===== src/rtl/input_logic_pkg.sv =====
// -----------------------------------------------------------------------------
// input_logic_pkg
// Shared types and defaults for the user-input front end of the 10-bit
// processor.
//   deb_state_t             : key debouncer state encoding
//   DATA_W                  : default switch bank / DATA width
//   DEBOUNCE_CYCLES_DEFAULT : default stable-cycle count (10 ms at 50 MHz)
// -----------------------------------------------------------------------------
package input_logic_pkg;

  localparam int DATA_W                  = 10;
  localparam int DEBOUNCE_CYCLES_DEFAULT = 500000;

  typedef enum logic [1:0] {
    RELEASED     = 2'd0,
    PRESS_WAIT   = 2'd1,
    PRESSED      = 2'd2,
    RELEASE_WAIT = 2'd3
  } deb_state_t;

endpackage : input_logic_pkg


===== src/rtl/input_logic_if.sv =====
// -----------------------------------------------------------------------------
// input_logic_if
// Bundles the front-end signals between the board/controller side (master)
// and the input logic block (slave).
//   SW_RAW    : raw slide switches (asynchronous)
//   EXECb_RAW : raw Execute key, active-low, bouncy
//   PEEKb_RAW : raw Peek key, active-low, bouncy
//   DONE      : controller Clr, 1 = instruction complete
//   DATA      : registered switch word to the processor
//   EXEC      : single-cycle start pulse
//   PEEKb     : debounced Peek level, 1 = released
//   BUSY      : instruction in flight
// -----------------------------------------------------------------------------
interface input_logic_if #(
  parameter int DATA_W = input_logic_pkg::DATA_W
);

  logic [DATA_W-1:0] SW_RAW;
  logic              EXECb_RAW;
  logic              PEEKb_RAW;
  logic              DONE;
  logic [DATA_W-1:0] DATA;
  logic              EXEC;
  logic              PEEKb;
  logic              BUSY;

  modport master (
    output SW_RAW, EXECb_RAW, PEEKb_RAW, DONE,
    input  DATA, EXEC, PEEKb, BUSY
  );

  modport slave (
    input  SW_RAW, EXECb_RAW, PEEKb_RAW, DONE,
    output DATA, EXEC, PEEKb, BUSY
  );

endinterface : input_logic_if


===== src/rtl/input_logic_key_debouncer.sv =====
// -----------------------------------------------------------------------------
// key_debouncer
// Synchronises one active-low push-button and accepts a level change only
// after DEBOUNCE_CYCLES consecutive stable samples.
//   CLK       : system clock
//   RSTb      : asynchronous active-low reset
//   raw_b     : raw key, active-low, asynchronous
//   level_b   : debounced level, 0 = pressed
//   press_evt : one-cycle pulse in the cycle the press is accepted
// -----------------------------------------------------------------------------
module key_debouncer
  import input_logic_pkg::*;
#(
  parameter int SYNC_STAGES     = 2,
  parameter int DEBOUNCE_CYCLES = DEBOUNCE_CYCLES_DEFAULT
) (
  input  logic CLK,
  input  logic RSTb,
  input  logic raw_b,
  output logic level_b,
  output logic press_evt
);

  // A single-cycle debounce still needs a 1-bit counter to exist.
  localparam int               CNT_W   = (DEBOUNCE_CYCLES > 1) ? $clog2(DEBOUNCE_CYCLES) : 1;
  localparam logic [CNT_W-1:0] CNT_MAX = CNT_W'(DEBOUNCE_CYCLES - 1);

  logic [SYNC_STAGES-1:0] sync_q;
  logic                   synced_b;
  deb_state_t             state_q, state_d;
  logic [CNT_W-1:0]       cnt_q, cnt_d;

  // Synchroniser: idle level of the key is 1 (released).
  always_ff @(posedge CLK or negedge RSTb) begin
    if (!RSTb) sync_q <= '1;
    else       sync_q <= {sync_q[SYNC_STAGES-2:0], raw_b};
  end

  assign synced_b = sync_q[SYNC_STAGES-1];

  // State register
  always_ff @(posedge CLK or negedge RSTb) begin
    if (!RSTb) begin
      state_q <= RELEASED;
      cnt_q   <= '0;
    end else begin
      state_q <= state_d;
      cnt_q   <= cnt_d;
    end
  end

  // Next-state logic; the counter saturates at CNT_MAX by leaving the wait state.
  always_comb begin
    state_d = state_q;
    cnt_d   = cnt_q;
    case (state_q)
      RELEASED: begin
        if (!synced_b) begin
          state_d = PRESS_WAIT;
          cnt_d   = '0;
        end
      end
      PRESS_WAIT: begin
        if (synced_b)              state_d = RELEASED;
        else if (cnt_q == CNT_MAX) state_d = PRESSED;
        else                       cnt_d   = cnt_q + 1'b1;
      end
      PRESSED: begin
        if (synced_b) begin
          state_d = RELEASE_WAIT;
          cnt_d   = '0;
        end
      end
      RELEASE_WAIT: begin
        if (!synced_b)             state_d = PRESSED;
        else if (cnt_q == CNT_MAX) state_d = RELEASED;
        else                       cnt_d   = cnt_q + 1'b1;
      end
      default: begin
        state_d = RELEASED;
        cnt_d   = '0;
      end
    endcase
  end

  // Outputs: level comes straight from the state register; press_evt marks
  // the PRESS_WAIT -> PRESSED transition so downstream can register it.
  always_comb begin
    level_b   = !((state_q == PRESSED) || (state_q == RELEASE_WAIT));
    press_evt = (state_q == PRESS_WAIT) && !synced_b && (cnt_q == CNT_MAX);
  end

endmodule : key_debouncer


===== src/rtl/input_logic.sv =====
// -----------------------------------------------------------------------------
// input_logic
// User-input front end of the 10-bit processor: synchronises the slide
// switches, debounces Execute and Peek, and runs the EXEC/BUSY handshake
// with the controller's DONE.
//   CLK  : system clock
//   RSTb : asynchronous active-low reset
//   bus  : input_logic_if.slave (SW_RAW, EXECb_RAW, PEEKb_RAW, DONE in;
//          DATA, EXEC, PEEKb, BUSY out)
// -----------------------------------------------------------------------------
module input_logic #(
  parameter int DATA_W          = input_logic_pkg::DATA_W,
  parameter int SYNC_STAGES     = 2,
  parameter int DEBOUNCE_CYCLES = input_logic_pkg::DEBOUNCE_CYCLES_DEFAULT
) (
  input  logic          CLK,
  input  logic          RSTb,
  input_logic_if.slave  bus
);

  import input_logic_pkg::*;

  logic [DATA_W-1:0] sw_sync_q [SYNC_STAGES];
  logic              exec_press;
  logic              exec_level_unused;
  logic              peek_level_b;
  logic              exec_d, exec_q;
  logic              busy_d, busy_q;
  logic [DATA_W-1:0] data_d, data_q;

  // Switch synchroniser: not debounced, slide switches do not bounce harmfully.
  always_ff @(posedge CLK or negedge RSTb) begin
    if (!RSTb) begin
      for (int i = 0; i < SYNC_STAGES; i++) sw_sync_q[i] <= '0;
    end else begin
      sw_sync_q[0] <= bus.SW_RAW;
      for (int i = 1; i < SYNC_STAGES; i++) sw_sync_q[i] <= sw_sync_q[i-1];
    end
  end

  key_debouncer #(
    .SYNC_STAGES     (SYNC_STAGES),
    .DEBOUNCE_CYCLES (DEBOUNCE_CYCLES)
  ) u_exec_deb (
    .CLK       (CLK),
    .RSTb      (RSTb),
    .raw_b     (bus.EXECb_RAW),
    .level_b   (exec_level_unused),
    .press_evt (exec_press)
  );

  key_debouncer #(
    .SYNC_STAGES     (SYNC_STAGES),
    .DEBOUNCE_CYCLES (DEBOUNCE_CYCLES)
  ) u_peek_deb (
    .CLK       (CLK),
    .RSTb      (RSTb),
    .raw_b     (bus.PEEKb_RAW),
    .level_b   (peek_level_b),
    .press_evt ()
  );

  // Handshake: a press during BUSY (including the DONE cycle) is dropped.
  // DATA is captured in the EXEC cycle because busy_q is still 0 there.
  always_comb begin
    exec_d = exec_press && !busy_q;
    busy_d = busy_q;
    if (exec_d)                busy_d = 1'b1;
    else if (busy_q && bus.DONE) busy_d = 1'b0;
    data_d = busy_q ? data_q : sw_sync_q[SYNC_STAGES-1];
  end

  // Output register stage
  always_ff @(posedge CLK or negedge RSTb) begin
    if (!RSTb) begin
      exec_q <= 1'b0;
      busy_q <= 1'b0;
      data_q <= '0;
    end else begin
      exec_q <= exec_d;
      busy_q <= busy_d;
      data_q <= data_d;
    end
  end

  assign bus.DATA  = data_q;
  assign bus.EXEC  = exec_q;
  assign bus.BUSY  = busy_q;
  assign bus.PEEKb = peek_level_b;

endmodule : input_logic


===== src/flat_wrapper.sv =====
// flat-port wrapper written by rule: the top's interface ports become plain ports
module input_logic_flat import input_logic_pkg::*;
#(
  parameter int DATA_W          = input_logic_pkg::DATA_W,
  parameter int SYNC_STAGES     = 2,
  parameter int DEBOUNCE_CYCLES = input_logic_pkg::DEBOUNCE_CYCLES_DEFAULT
)
  (CLK, RSTb, bus_SW_RAW, bus_EXECb_RAW, bus_PEEKb_RAW, bus_DONE, bus_DATA, bus_EXEC, bus_PEEKb, bus_BUSY);
  input_logic_if #(.DATA_W(DATA_W)) bus_i ();
  input  logic CLK;
  input  logic RSTb;
  input wire logic [$bits(bus_i.SW_RAW)-1:0] bus_SW_RAW;
  input wire logic [$bits(bus_i.EXECb_RAW)-1:0] bus_EXECb_RAW;
  input wire logic [$bits(bus_i.PEEKb_RAW)-1:0] bus_PEEKb_RAW;
  input wire logic [$bits(bus_i.DONE)-1:0] bus_DONE;
  output wire logic [$bits(bus_i.DATA)-1:0] bus_DATA;
  output wire logic [$bits(bus_i.EXEC)-1:0] bus_EXEC;
  output wire logic [$bits(bus_i.PEEKb)-1:0] bus_PEEKb;
  output wire logic [$bits(bus_i.BUSY)-1:0] bus_BUSY;
  assign bus_i.SW_RAW = bus_SW_RAW;
  assign bus_i.EXECb_RAW = bus_EXECb_RAW;
  assign bus_i.PEEKb_RAW = bus_PEEKb_RAW;
  assign bus_i.DONE = bus_DONE;
  assign bus_DATA = bus_i.DATA;
  assign bus_EXEC = bus_i.EXEC;
  assign bus_PEEKb = bus_i.PEEKb;
  assign bus_BUSY = bus_i.BUSY;
  input_logic #(.DATA_W(DATA_W), .SYNC_STAGES(SYNC_STAGES), .DEBOUNCE_CYCLES(DEBOUNCE_CYCLES)) u_core (.CLK(CLK), .RSTb(RSTb), .bus(bus_i));
endmodule

===== config.mk =====
export PLATFORM = ihp-sg13g2
export DESIGN_NAME = input_logic_flat
export DESIGN_NICKNAME = d
export VERILOG_FILES = /design/src/rtl/input_logic_pkg.sv /design/src/rtl/input_logic_if.sv /design/src/rtl/input_logic_key_debouncer.sv /design/src/rtl/input_logic.sv /design/src/flat_wrapper.sv
export SDC_FILE = /design/constraint.sdc
export NUM_CORES = 1
export LEC_CHECK = 0
export BUFFER_PORTS_ARGS = -buffer_cell sg13g2_buf_2
export CAP_MARGIN = 20
export CORE_UTILIZATION = 59
export CTS_CLUSTER_DIAMETER = 120
export DETAILED_ROUTE_END_ITERATION = 8
export PLACE_DENSITY = 0.81
export SLEW_MARGIN = 20
export SYNTH_ARGS = -nofsm -noshare
export SYNTH_HDL_FRONTEND = slang
export SYNTH_SLANG_ARGS = --single-unit

===== constraint.sdc =====
create_clock -name CLK -period 1.55 [get_ports CLK]
set_input_delay 0.2325 -clock CLK [delete_from_list [all_inputs] [get_ports CLK]]
set_output_delay 0.2325 -clock CLK [all_outputs]
set_load 0.005 [all_outputs]

==> results.md, run 1 <==
- Status: complete, but fails checks
- Violated checks: fanout limit
- Slowest-stage cell, CP: nor4_2
- Placed cell areas: 6800 um^2
- RSZ-0062 raised after global routing: false
- Slew Viols, Final: 0
- Pwr/cell area: 575.1 nW/um^2
- Hold path endpoint: u_core.bus.BUSY$_DFFE_PN0P_
- First-pass GRT wire length: 17370 um
- CP Data Required Time: 1760 ps
- Hold Crit Class: input pin to flop
- Final nets: 435
- Min-delay src: bus_DONE
- Final period utilization: 88.24%
- Max incr delay on CP: 320 ps
- CP dominant cell by count: nand4_1
- Pin count of the biggest net entering global routing: 17
- Total CTS buffers: 17
- Reg2reg start: u_core.u_peek_deb.cnt_q[0]$_DFFE_PN0P_
- Cell count of the worst hold path: 3
- Synth Cell Area: 6421 um^2
- Post-DR vias/cell: 6.681
- Global placer's final weighted congestion: 0.4691
- Crit path DAT: 1580 ps
- Antenna violations before repair: 0
- Die width: 139.3 um
- Final WL: 10530 um
- Core Area: 10580 um^2
- CP endpoint kind: flop
- Syn Nets: 358
- Fin cells: 420
- Die height: 139.3 um
- Clock Path Buffers: 2
- Cell variety after synth: 33
- Site Rows: 27
- FF-to-FF setup slack: 180 ps
- Main area contributors after synthesis: dfrbpq_1 (60%), o21ai_1 (5.7%), nand4_1 (3.4%)
- Vias in the first global route: 2820
- Tapcells: 0
- WP depth: 5
- Crit path buf inv count: 0
- VDD IR-drop max: 4.828 mV
- Syn avg cell area: 18.72 um^2
- Placed insts: 389
- R2R cell count: 5
- Clock Skew: 4.661 ps
- Crit path time final: 1368 ps
- H-tree levels: 4
- IO Pins: 28
- Synthesis-stage register bit count: 78
- Overflow after GRT: 0
- CTS resizes: 0
- Share of layout cells above drive strength 1: 13.33%
- Worst setup SP type: flop
- Setup bufs post-CTS: 0
- Max Cap Viol: 0
- Type of the worst setup path: flop to flop
- Ys Warns: 1
- Mean routed wirelength per cell: 25.08 um
- Gate Count Post-Synth: 343
- Die ar.: 19410 um^2
- Delay-heaviest family, CP: simple AND/OR/NAND/NOR gates
- IO Port Bufs: 27
- Critical R2R Capture: u_core.u_peek_deb.cnt_q[18]$_DFFE_PN0P_
- Actual slew at the worst max-slew pin: 377.8 ps
- F_max: 731.1 MHz
- Critical Path Fanout Max: 7
- CTS tree: built
- Reg clk slew, reported paths: 30 ps
- Starting Density: 60.68%
- Post-DP HPWL: 7510 um
- # hold bufs at CTS: 12
- DR vias: 2806
- Seq/Total Area, Yosys: 59.51%
- Share of the synthesized area in the top cell type: 59.51%
- Root buffer cell: buf_4
- Max-fanout violation count: 1
- Drc violations: 0
- Design Area, Final: 7399 um^2
- Clk sink count: 78
- Commonest non-fill, non-tap cells in the layout: dfrbpq_1 (78), o21ai_1 (40), nand2_1 (29), buf_2 (29), buf_1 (28)
- CP Cell Sequence: nand4_1, nor4_2, and3_2, nand4_1, nand3_1
- Final setup fails: 0
- Hold Vio Cnt, Final: 0
- Final setup TNS: 0 ps
- Number of detailed-route iterations in the first pass: 4
- ANT nets after route: 0
- All-Layer GR Usage: 7.824%
- Most area-hungry cell type in the Yosys netlist: dfrbpq_1
- Slew margin rel.: 84.93%
- Area Overhead vs Synth: 15.23%
- Diode count: 0
- Final core utilization: 69.92%
- 1st-iter DRT viols: 227
- Worst skew pair latency: 330 ps
- Most common cell after layout, fill and taps aside: dfrbpq_1
- LEAKAGE: 248.4 nW
## power breakdown
part / switching, mW / internal [mW]
Clock: 0.502 / 0.781
Sequential: 0.0389 / 2.78
Combinational: 0.0890 / 0.0692
Total: 0.630 / 3.62
## synthesized netlist by cell type, drive strengths merged
cell / number
a21o: 11
a21oi: 18
a221oi: 1
a22oi: 5
and2: 6
and3: 3
and4: 3
buf: 12
dfrbpq: 78
inv: 21
mux2: 12
nand2: 29
nand2b: 7
nand3: 17
nand3b: 4
nand4: 20
nor2: 14
nor2b: 7
nor3: 14
nor4: 10
o21ai: 40
or2: 4
or3: 2
or4: 1
xnor2: 2
xor2: 2
## stage by stage
stage	setup slack (ps)	hold WS, ps	total power [mW]
finish	182.3	95.84	4.255
floorplan	417.6	183.6	2.891
detailed placement	228.0	184.2	2.977
CTS	210.9	84.25	4.270
global route	50.72	74.32	4.386
global placement	286.1	183.7	2.965
## logic make-up after synthesis
| kind of cell | Yosys count | share of synthesized area [%] |
|---|---|---|
| mux | 12 | 3.391 |
| xor+xnor | 4 | 0.9042 |
| simple gates | 141 | 21.39 |
| buf+inv | 33 | 3.363 |
| flops | 78 | 59.51 |
| compound gates | 75 | 11.44 |
## state kept, by name, indices dropped and copies added, names as in the netlist
name and flops:
u_core.sw_sync_q 20, u_core.u_exec_deb.state_q 2, u_core.u_peek_deb.cnt_q 19, u_core.u_exec_deb.cnt_q 19
u_core.u_peek_deb.sync_q 2, u_core.u_peek_deb.state_q 2, u_core.bus.DATA 10, u_core.bus.EXEC 1
u_core.bus.BUSY 1, u_core.u_exec_deb.sync_q 2
## per-layer routing
metal	GRT usage, %	wire length, um	vias to the layer above
Metal3	10.75	3938	109
Metal2	21.75	6089	1256
Metal1	-	-	1439
Metal4	0.2163	502	2
Metal5	0	2	-
## area by class of cell
cell class                 instances  area [um^2]
timing repair buffer              70        676.8
inverter                          21        114.3
fill                             458         3182
multi-input combinational        232         2384
clock buffer                      17        391.9
clock inverter                     2        10.89
sequential                        78         3821
## worst reg2reg max path: cells and delay by family, from the launching register on
family | cells | stage delay (ps)
DFF | 1 | 240
and+or+nand+nor | 5 | 1010
## worst max-delay path by stage
stage,from,endpoint,slack [ps]
6_report,u_core.u_peek_deb.cnt_q[0]$_DFFE_PN0P_,u_core.u_peek_deb.cnt_q[18]$_DFFE_PN0P_,180
5_1_grt,u_core.u_peek_deb.cnt_q[0]$_DFFE_PN0P_,u_core.u_peek_deb.cnt_q[18]$_DFFE_PN0P_,50
4_1_cts,u_core.u_peek_deb.cnt_q[0]$_DFFE_PN0P_,u_core.u_peek_deb.cnt_q[18]$_DFFE_PN0P_,210
3_5_place_dp,u_core.u_peek_deb.cnt_q[0]$_DFFE_PN0P_,u_core.u_peek_deb.cnt_q[18]$_DFFE_PN0P_,230
3_3_place_gp,u_core.u_exec_deb.cnt_q[0]$_DFFE_PN0P_,u_core.u_exec_deb.cnt_q[6]$_DFFE_PN0P_,290
2_1_floorplan,u_core.u_peek_deb.cnt_q[0]$_DFFE_PN0P_,u_core.u_peek_deb.cnt_q[18]$_DFFE_PN0P_,420
No activity file was read; power rests on OpenSTA's default activity.
==> run 2, diff against run 1 <==
--- a/config.mk
+++ b/config.mk
@@ -8,6 +8,7 @@
 export BUFFER_PORTS_ARGS = -buffer_cell sg13g2_buf_2
 export CAP_MARGIN = 20
 export CORE_UTILIZATION = 59
+export CTS_BUF_LIST = sg13g2_buf_4 sg13g2_buf_8 sg13g2_buf_16
 export CTS_CLUSTER_DIAMETER = 120
 export DETAILED_ROUTE_END_ITERATION = 8
 export PLACE_DENSITY = 0.81
==> run 2 against run 1 <==
Against the previous run:
- the flow still finishes with violations (fanout limit)
- non-clock buffer count up 2
- die area is the same
- critical endpoint unchanged
- cell area grew 5.1%
==> results.md, run 2 (synthesis gave the netlist of run 1 again) <==
- CP endpoint kind: flop
- Fillers: 422 (-7.9%)
- Crit path buf inv count: 0 (unchanged)
- Max Cap Viol: 0 (unchanged)
- FF-to-FF setup slack: 170 ps (-20 ps)
- Delay-heaviest family, CP: simple AND/OR/NAND/NOR gates
- CP dominant cell by count: nand4_1
- Multi-input gate area: 2384 um^2 (unchanged)
- Max reg flops: 20 (unchanged)
- Design Area, Final: 7780 um^2 (+5.1%)
- Tapcells: 0 (unchanged)
- Number of detailed-route iterations in the first pass: 4 (unchanged)
- Final setup TNS: 0 ps (unchanged)
- Site Rows: 27 (unchanged)
- Pin count of the biggest net entering global routing: 17 (unchanged)
- Die width: 139.3 um (unchanged)
- Die ar.: 19410 um^2 (unchanged)
- Critical R2R Capture: u_core.u_peek_deb.cnt_q[18]$_DFFE_PN0P_
- RSZ-0062 raised after global routing: false
- Reg2reg start: u_core.u_peek_deb.cnt_q[0]$_DFFE_PN0P_
- All-Layer GR Usage: 8.327% (+0.50 points)
- Pwr/cell area: 668.3 nW/um^2 (+16%)
- Post-DP HPWL: 7510 um (unchanged)
- Mean routed wirelength per cell: 26.95 um (+7.5%)
- Overflow after GRT: 0 (unchanged)
- Core Area: 10580 um^2 (unchanged)
- Clock Skew: 4.503 ps (-0.1576 ps)
- Final nets: 437 (+0.46%)
- Min-delay src: u_core.sw_sync_q[15]$_DFF_PN0_
- Hold path endpoint: u_core.sw_sync_q[5]$_DFF_PN0_
- Antenna violations before repair: 0 (unchanged)
- Die height: 139.3 um (unchanged)
- Crit path DAT: 1720 ps (+140 ps)
- Top flop regs: u_core.sw_sync_q x20, u_core.u_exec_deb.cnt_q x19, u_core.u_peek_deb.cnt_q x19
- Post-DR vias/cell: 6.808 (+1.9%)
- Area Overhead vs Synth: 21.16%
- Crit path time final: 1384 ps (+16.68 ps)
- Most common cell after layout, fill and taps aside: dfrbpq_1
- Cell count of the worst hold path: 0 (-3)
- Vias in the first global route: 2853 (+1.2%)
- Slowest-stage cell, CP: nor4_2
- CP Data Required Time: 1890 ps (+130 ps)
- Diode count: 0 (unchanged)
- Root buffer cell: buf_4
- First-pass GRT wire length: 18090 um (+4.2%)
- Status: complete, but fails checks
- Min Hold Slack: 191.9 ps (+96.10 ps)
- H-tree levels: 4 (unchanged)
- IO Port Bufs: 27 (unchanged)
- CTS tree: built
- Commonest non-fill, non-tap cells in the layout: dfrbpq_1 (78), o21ai_1 (40), nand2_1 (29), buf_2 (29), buf_1 (28)
- VDD IR-drop max: 5.850 mV (+21%)
- Violated checks: fanout limit
- Worst skew pair latency: 460 ps (+130 ps)
- Hold Crit Class: flop to flop
- Drc violations: 0 (unchanged)
- Hold Vio Cnt, Final: 0 (unchanged)
- Share of layout cells above drive strength 1: 13.27% (-0.063 points)
- ANT nets after route: 0 (unchanged)
- Max incr delay on CP: 320 ps (about the same)
- IO Pins: 28 (unchanged)
- DR vias: 2873 (+2.4%)
- Clk sink count: 78 (unchanged)
- Worst setup SP type: flop
- Final setup fails: 0 (unchanged)
- Final core utilization: 73.53% (+3.6 points)
- Final WL: 11370 um (+8.0%)
- Clock Path Buffers: 2 (unchanged)
- Critical Path Fanout Max: 7 (unchanged)
- Total CTS buffers: 17 (unchanged)
- Type of the worst setup path: flop to flop
- Reg clk slew, reported paths: 40 ps (about the same)
- 1st-iter DRT viols: 259 (+14%)
- Slew margin rel.: 85.01% (about the same)
- Placed cell areas: 6800 um^2 (unchanged)
- FF/Latch Area: 3821 um^2 (unchanged)
- CP Cell Sequence: nand4_1, nor4_2, and3_2, nand4_1, nand3_1
- Max-fanout violation count: 1 (unchanged)
- Actual slew at the worst max-slew pin: 375.8 ps (-1.981 ps)
- F_max: 722.3 MHz (-1.2%)
- Global placer's final weighted congestion: 0.4691 (unchanged)
- LEAKAGE: 237.7 nW (-4.3%)
- Final period utilization: 89.32% (+1.1 points)
- Largest Register: u_core.sw_sync_q
- Slew Viols, Final: 0 (unchanged)
- Starting Density: 60.68% (unchanged)
- CTS resizes: 0 (unchanged)
- R2R cell count: 5 (unchanged)
-- run 2: cell count changes in the layout (fill, tap and decap cells not counted), sizes merged --
cell	previous run	this run
dlygate4sd3	12	14
-- run 2: area by class of cell --
cell class	instances	share of cell area (%)
inverters	21	1.469
clock inverters	2	0.1399
multi-input cells	232	30.64
flip-flops and latches	78	49.11
repair buffers	72	9.118
clock buffers	17	9.515
-- run 2: routing by layer --
metal / wire length [um] / vias up / GRT usage (%)
Metal2: 6547 / 1293 / 23.86
Metal4: 788 / 3 / 0.3365
Metal3: 3993 / 128 / 10.83
Metal1: - / 1449 / -
Metal5: 44 / - / 0
-- run 2: how the worst max path moves through the flow --
stage | start | to | cells after the start
after floorplan | u_core.u_peek_deb.cnt_q[0]$_DFFE_PN0P_ | u_core.u_peek_deb.cnt_q[18]$_DFFE_PN0P_ | 6
after global placement | u_core.u_exec_deb.cnt_q[0]$_DFFE_PN0P_ | u_core.u_exec_deb.cnt_q[6]$_DFFE_PN0P_ | 6
after detailed placement | u_core.u_peek_deb.cnt_q[0]$_DFFE_PN0P_ | u_core.u_peek_deb.cnt_q[18]$_DFFE_PN0P_ | 5
after CTS | u_core.u_peek_deb.cnt_q[0]$_DFFE_PN0P_ | u_core.u_peek_deb.cnt_q[18]$_DFFE_PN0P_ | 5
after global routing | u_core.u_peek_deb.cnt_q[0]$_DFFE_PN0P_ | u_core.u_peek_deb.cnt_q[18]$_DFFE_PN0P_ | 5
final | u_core.u_peek_deb.cnt_q[0]$_DFFE_PN0P_ | u_core.u_peek_deb.cnt_q[18]$_DFFE_PN0P_ | 5
-- run 2: what timing repair did --
action                    CTS  global route
setup buffers               0             0
hold buffers               13             1
hold endpoints to repair   13             1
-- run 2: power breakdown --
part           switching (mW)  internal (mW)
clock                   0.641           1.58
sequential             0.0413           2.77
combinational          0.0919         0.0719
total                   0.775           4.42
-- run 2: per-stage QoR --
stage	total power [mW]	worst slack, ps	std cells
final	5.199	165.6	422
after global routing	5.344	55.52	422
after CTS	5.198	210.8	421
after detailed placement	2.977	228.0	389
after global placement	2.965	286.1	389
after floorplan	2.891	417.6	343
==> run 3, diff against run 2 <==
--- a/config.mk
+++ b/config.mk
@@ -7,11 +7,14 @@
 export LEC_CHECK = 0
 export BUFFER_PORTS_ARGS = -buffer_cell sg13g2_buf_2
 export CAP_MARGIN = 20
-export CORE_UTILIZATION = 59
+export CELL_PAD_IN_SITES_DETAIL_PLACEMENT = 0
+export CELL_PAD_IN_SITES_GLOBAL_PLACEMENT = 1
+export CORE_ASPECT_RATIO = 2
+export CORE_UTILIZATION = 48
 export CTS_BUF_LIST = sg13g2_buf_4 sg13g2_buf_8 sg13g2_buf_16
 export CTS_CLUSTER_DIAMETER = 120
 export DETAILED_ROUTE_END_ITERATION = 8
-export PLACE_DENSITY = 0.81
+export PLACE_DENSITY = 0.8
 export SLEW_MARGIN = 20
 export SYNTH_ARGS = -nofsm -noshare
 export SYNTH_HDL_FRONTEND = slang
==> run 3 against run 2 <==
Against the previous run:
- the run still ends with fanout limit unresolved
- via count fell by 3.9%
- non-clock buffer count fell by 10
- utilization is 15 points lower
- sequential share of layout area increased by 1.3 points
- worst hold slack got worse by 160 ps
- count of clock-buffer cells in the layout unchanged
- sequential power about the same
- worst setup slack improved by 56 ps
- clock skew fell by 1.2 ps
- critical path depth unchanged
- global-route usage decreased by 1.3 points
- critical endpoint is now u_core.u_exec_deb.cnt_q[10]$_DFFE_PN0P_
- largest cell class unchanged
==> results.md, run 3 (synthesis gave the netlist of run 1 again) <==
- Fin cells: 412 (-2.4%)
- Critical R2R Capture: u_core.u_exec_deb.cnt_q[10]$_DFFE_PN0P_
- Reg clk slew, reported paths: 30 ps (about the same)
- Overall power: 5.132 mW (-1.3%)
- CTS tree: built
- DR vias: 2762 (-3.9%)
- Global placer's final weighted congestion: 0.4811 (+2.6%)
- Root buffer cell: buf_8
- Post-DP HPWL: 8335 um (+11%)
- Max reg flops: 20 (unchanged)
- CTS resizes: 0 (unchanged)
- CP Data Required Time: 1720 ps (-170 ps)
- Final WL: 11070 um (-2.7%)
- Core Area: 12880 um^2 (+22%)
- Hold Crit Class: input pin to flop
- Setup bufs post-CTS: 0 (unchanged)
- Crit path time final: 1329 ps (-55.84 ps)
- Critical Path Fanout Max: 8 (+1)
- Clock Path Buffers: 2 (unchanged)
- Max-fanout violation count: 1 (unchanged)
- CP endpoint kind: flop
- Metal4 routed WL: 548 um (-30%)
- Site Rows: 42 (+56%)
- Top flop regs: u_core.sw_sync_q x20, u_core.u_exec_deb.cnt_q x19, u_core.u_peek_deb.cnt_q x19
- Final nets: 427 (-2.3%)
- Final setup TNS: 0 ps (unchanged)
- Die ar.: 23190 um^2 (+19%)
- Worst skew pair latency: 290 ps (-170 ps)
- RSZ-0062 raised after global routing: false
- Metal2 Wirelength: 6976 um (+6.6%)
- 1st-iter DRT viols: 209 (-19%)
- Placed insts: 393 (+1.0%)
- # hold bufs at CTS: 0 (-13)
- Crit path capture: u_core.u_exec_deb.cnt_q[10]$_DFFE_PN0P_
- VDD IR-drop max: 6.204 mV (+6.0%)
- Hold Vio Cnt, Final: 0 (unchanged)
- Number of detailed-route iterations in the first pass: 4 (unchanged)
- Pwr/cell area: 676.5 nW/um^2 (+1.2%)
- LEAKAGE: 375.2 nW (+58%)
- Total CTS buffers: 17 (unchanged)
- Tapcells: 0 (unchanged)
- Antenna violations before repair: 0 (unchanged)
- R2R cell count: 5 (unchanged)
- Diode count: 0 (unchanged)
- Crit path DAT: 1500 ps (-220 ps)
- F_max: 752.7 MHz (+4.2%)
- DR top layer: Metal4
- Type of the worst setup path: flop to flop
- Final setup fails: 0 (unchanged)
- Worst setup SP type: flop
- Pin count of the biggest net entering global routing: 17 (unchanged)
- Mean routed wirelength per cell: 26.86 um (-0.35%)
- Max Cap Viol: 0 (unchanged)
- Violated checks: fanout limit
- Clk sink count: 78 (unchanged)
- Most common cell after layout, fill and taps aside: dfrbpq_1
- IO Port Bufs: 27 (unchanged)
- Final period utilization: 85.71% (-3.6 points)
- H-tree levels: 4 (unchanged)
- Post-DR vias/cell: 6.704 (-1.5%)
- IO Pins: 28 (unchanged)
- Die height: 198.6 um (+43%)
- Overflow after GRT: 0 (unchanged)
- Largest Register: u_core.sw_sync_q
- Actual slew at the worst max-slew pin: 314.1 ps (-61.67 ps)
- Commonest non-fill, non-tap cells in the layout: dfrbpq_1 (78), o21ai_1 (40), buf_2 (31), buf_1 (31), nand2_1 (29)
- Drc violations: 0 (unchanged)
- Share of layout cells above drive strength 1: 13.83% (+0.56 points)
- ANT nets after route: 0 (unchanged)
- Worst Setup SP: u_core.u_exec_deb.cnt_q[0]$_DFFE_PN0P_
- Vias in the first global route: 2721 (-4.6%)
- Starting Density: 49.86% (-11 points)
- FF-to-FF setup slack: 220 ps (+60 ps)
- All-Layer GR Usage: 7.030% (-1.3 points)
- Reg2reg start: u_core.u_exec_deb.cnt_q[0]$_DFFE_PN0P_
- Area Overhead vs Synth: 18.14%
- Clock Skew: 3.267 ps (-1.237 ps)
- WL Metal3: 3540 um (-11%)
- Die width: 116.8 um (-16%)
- Slew Viols, Final: 0 (unchanged)
- First-pass GRT wire length: 17870 um (-1.2%)
- Slew margin rel.: 87.47% (+2.5 points)
- Status: complete, but fails checks
==> run 3: worst min-delay path by stage <==
stage / to / depth (start not counted) / slack [ps] / startpoint
finish: u_core.sw_sync_q[10]$_DFF_PN0_ / 1 / 30 / bus_SW_RAW[0]
floorplan: u_core.sw_sync_q[0]$_DFF_PN0_ / 0 / 180 / u_core.sw_sync_q[10]$_DFF_PN0_
CTS: u_core.sw_sync_q[10]$_DFF_PN0_ / 1 / 9 / bus_SW_RAW[0]
detailed placement: u_core.sw_sync_q[1]$_DFF_PN0_ / 0 / 180 / u_core.sw_sync_q[11]$_DFF_PN0_
global route: u_core.sw_sync_q[10]$_DFF_PN0_ / 1 / 0.02 / bus_SW_RAW[0]
global placement: u_core.sw_sync_q[4]$_DFF_PN0_ / 0 / 180 / u_core.sw_sync_q[14]$_DFF_PN0_
==> run 3: routing by layer <==
metal / up-vias / track usage, %
Metal1: 1428 / -
Metal2: 1251 / 22.38
Metal3: 83 / 7.786
Metal4: 0 / 0
Metal5: - / 0
==> run 3: layout make-up <==
class | count | area, um^2
inverter | 21 | 114.3
timing repair buffer | 62 | 506.2
multi-input combinational | 232 | 2384
clock inverter | 2 | 10.89
fill | 676 | 5293
clock buffer | 17 | 749.3
sequential | 78 | 3821
==> run 3: report_power, final <==
part	total (mW)	switching [mW]	internal [mW]
Sequential	2.82	0.0380	2.78
Clock	2.17	0.628	1.54
Combinational	0.142	0.0882	0.0533
==> run 3: per-stage QoR <==
step	worst slack, ps	instance area, um^2	hold slack [ps]	utilization [%]
finish	221.4	7586	29.71	58.90
global route	76.30	7586	0.02467	58.90
CTS	236.1	7586	8.878	58.90
detailed placement	240.8	6826	184.2	53.00
global placement	288.6	6826	183.8	53.00
floorplan	417.6	6421	183.6	-
==> run 3: critical path: stages, from the launching register on <==
cell	delay (ps)
dfrbpq_1	250
nand4_1	290
nor2_1	240
nand4_1	190
nor4_1	150
a21o_1	110
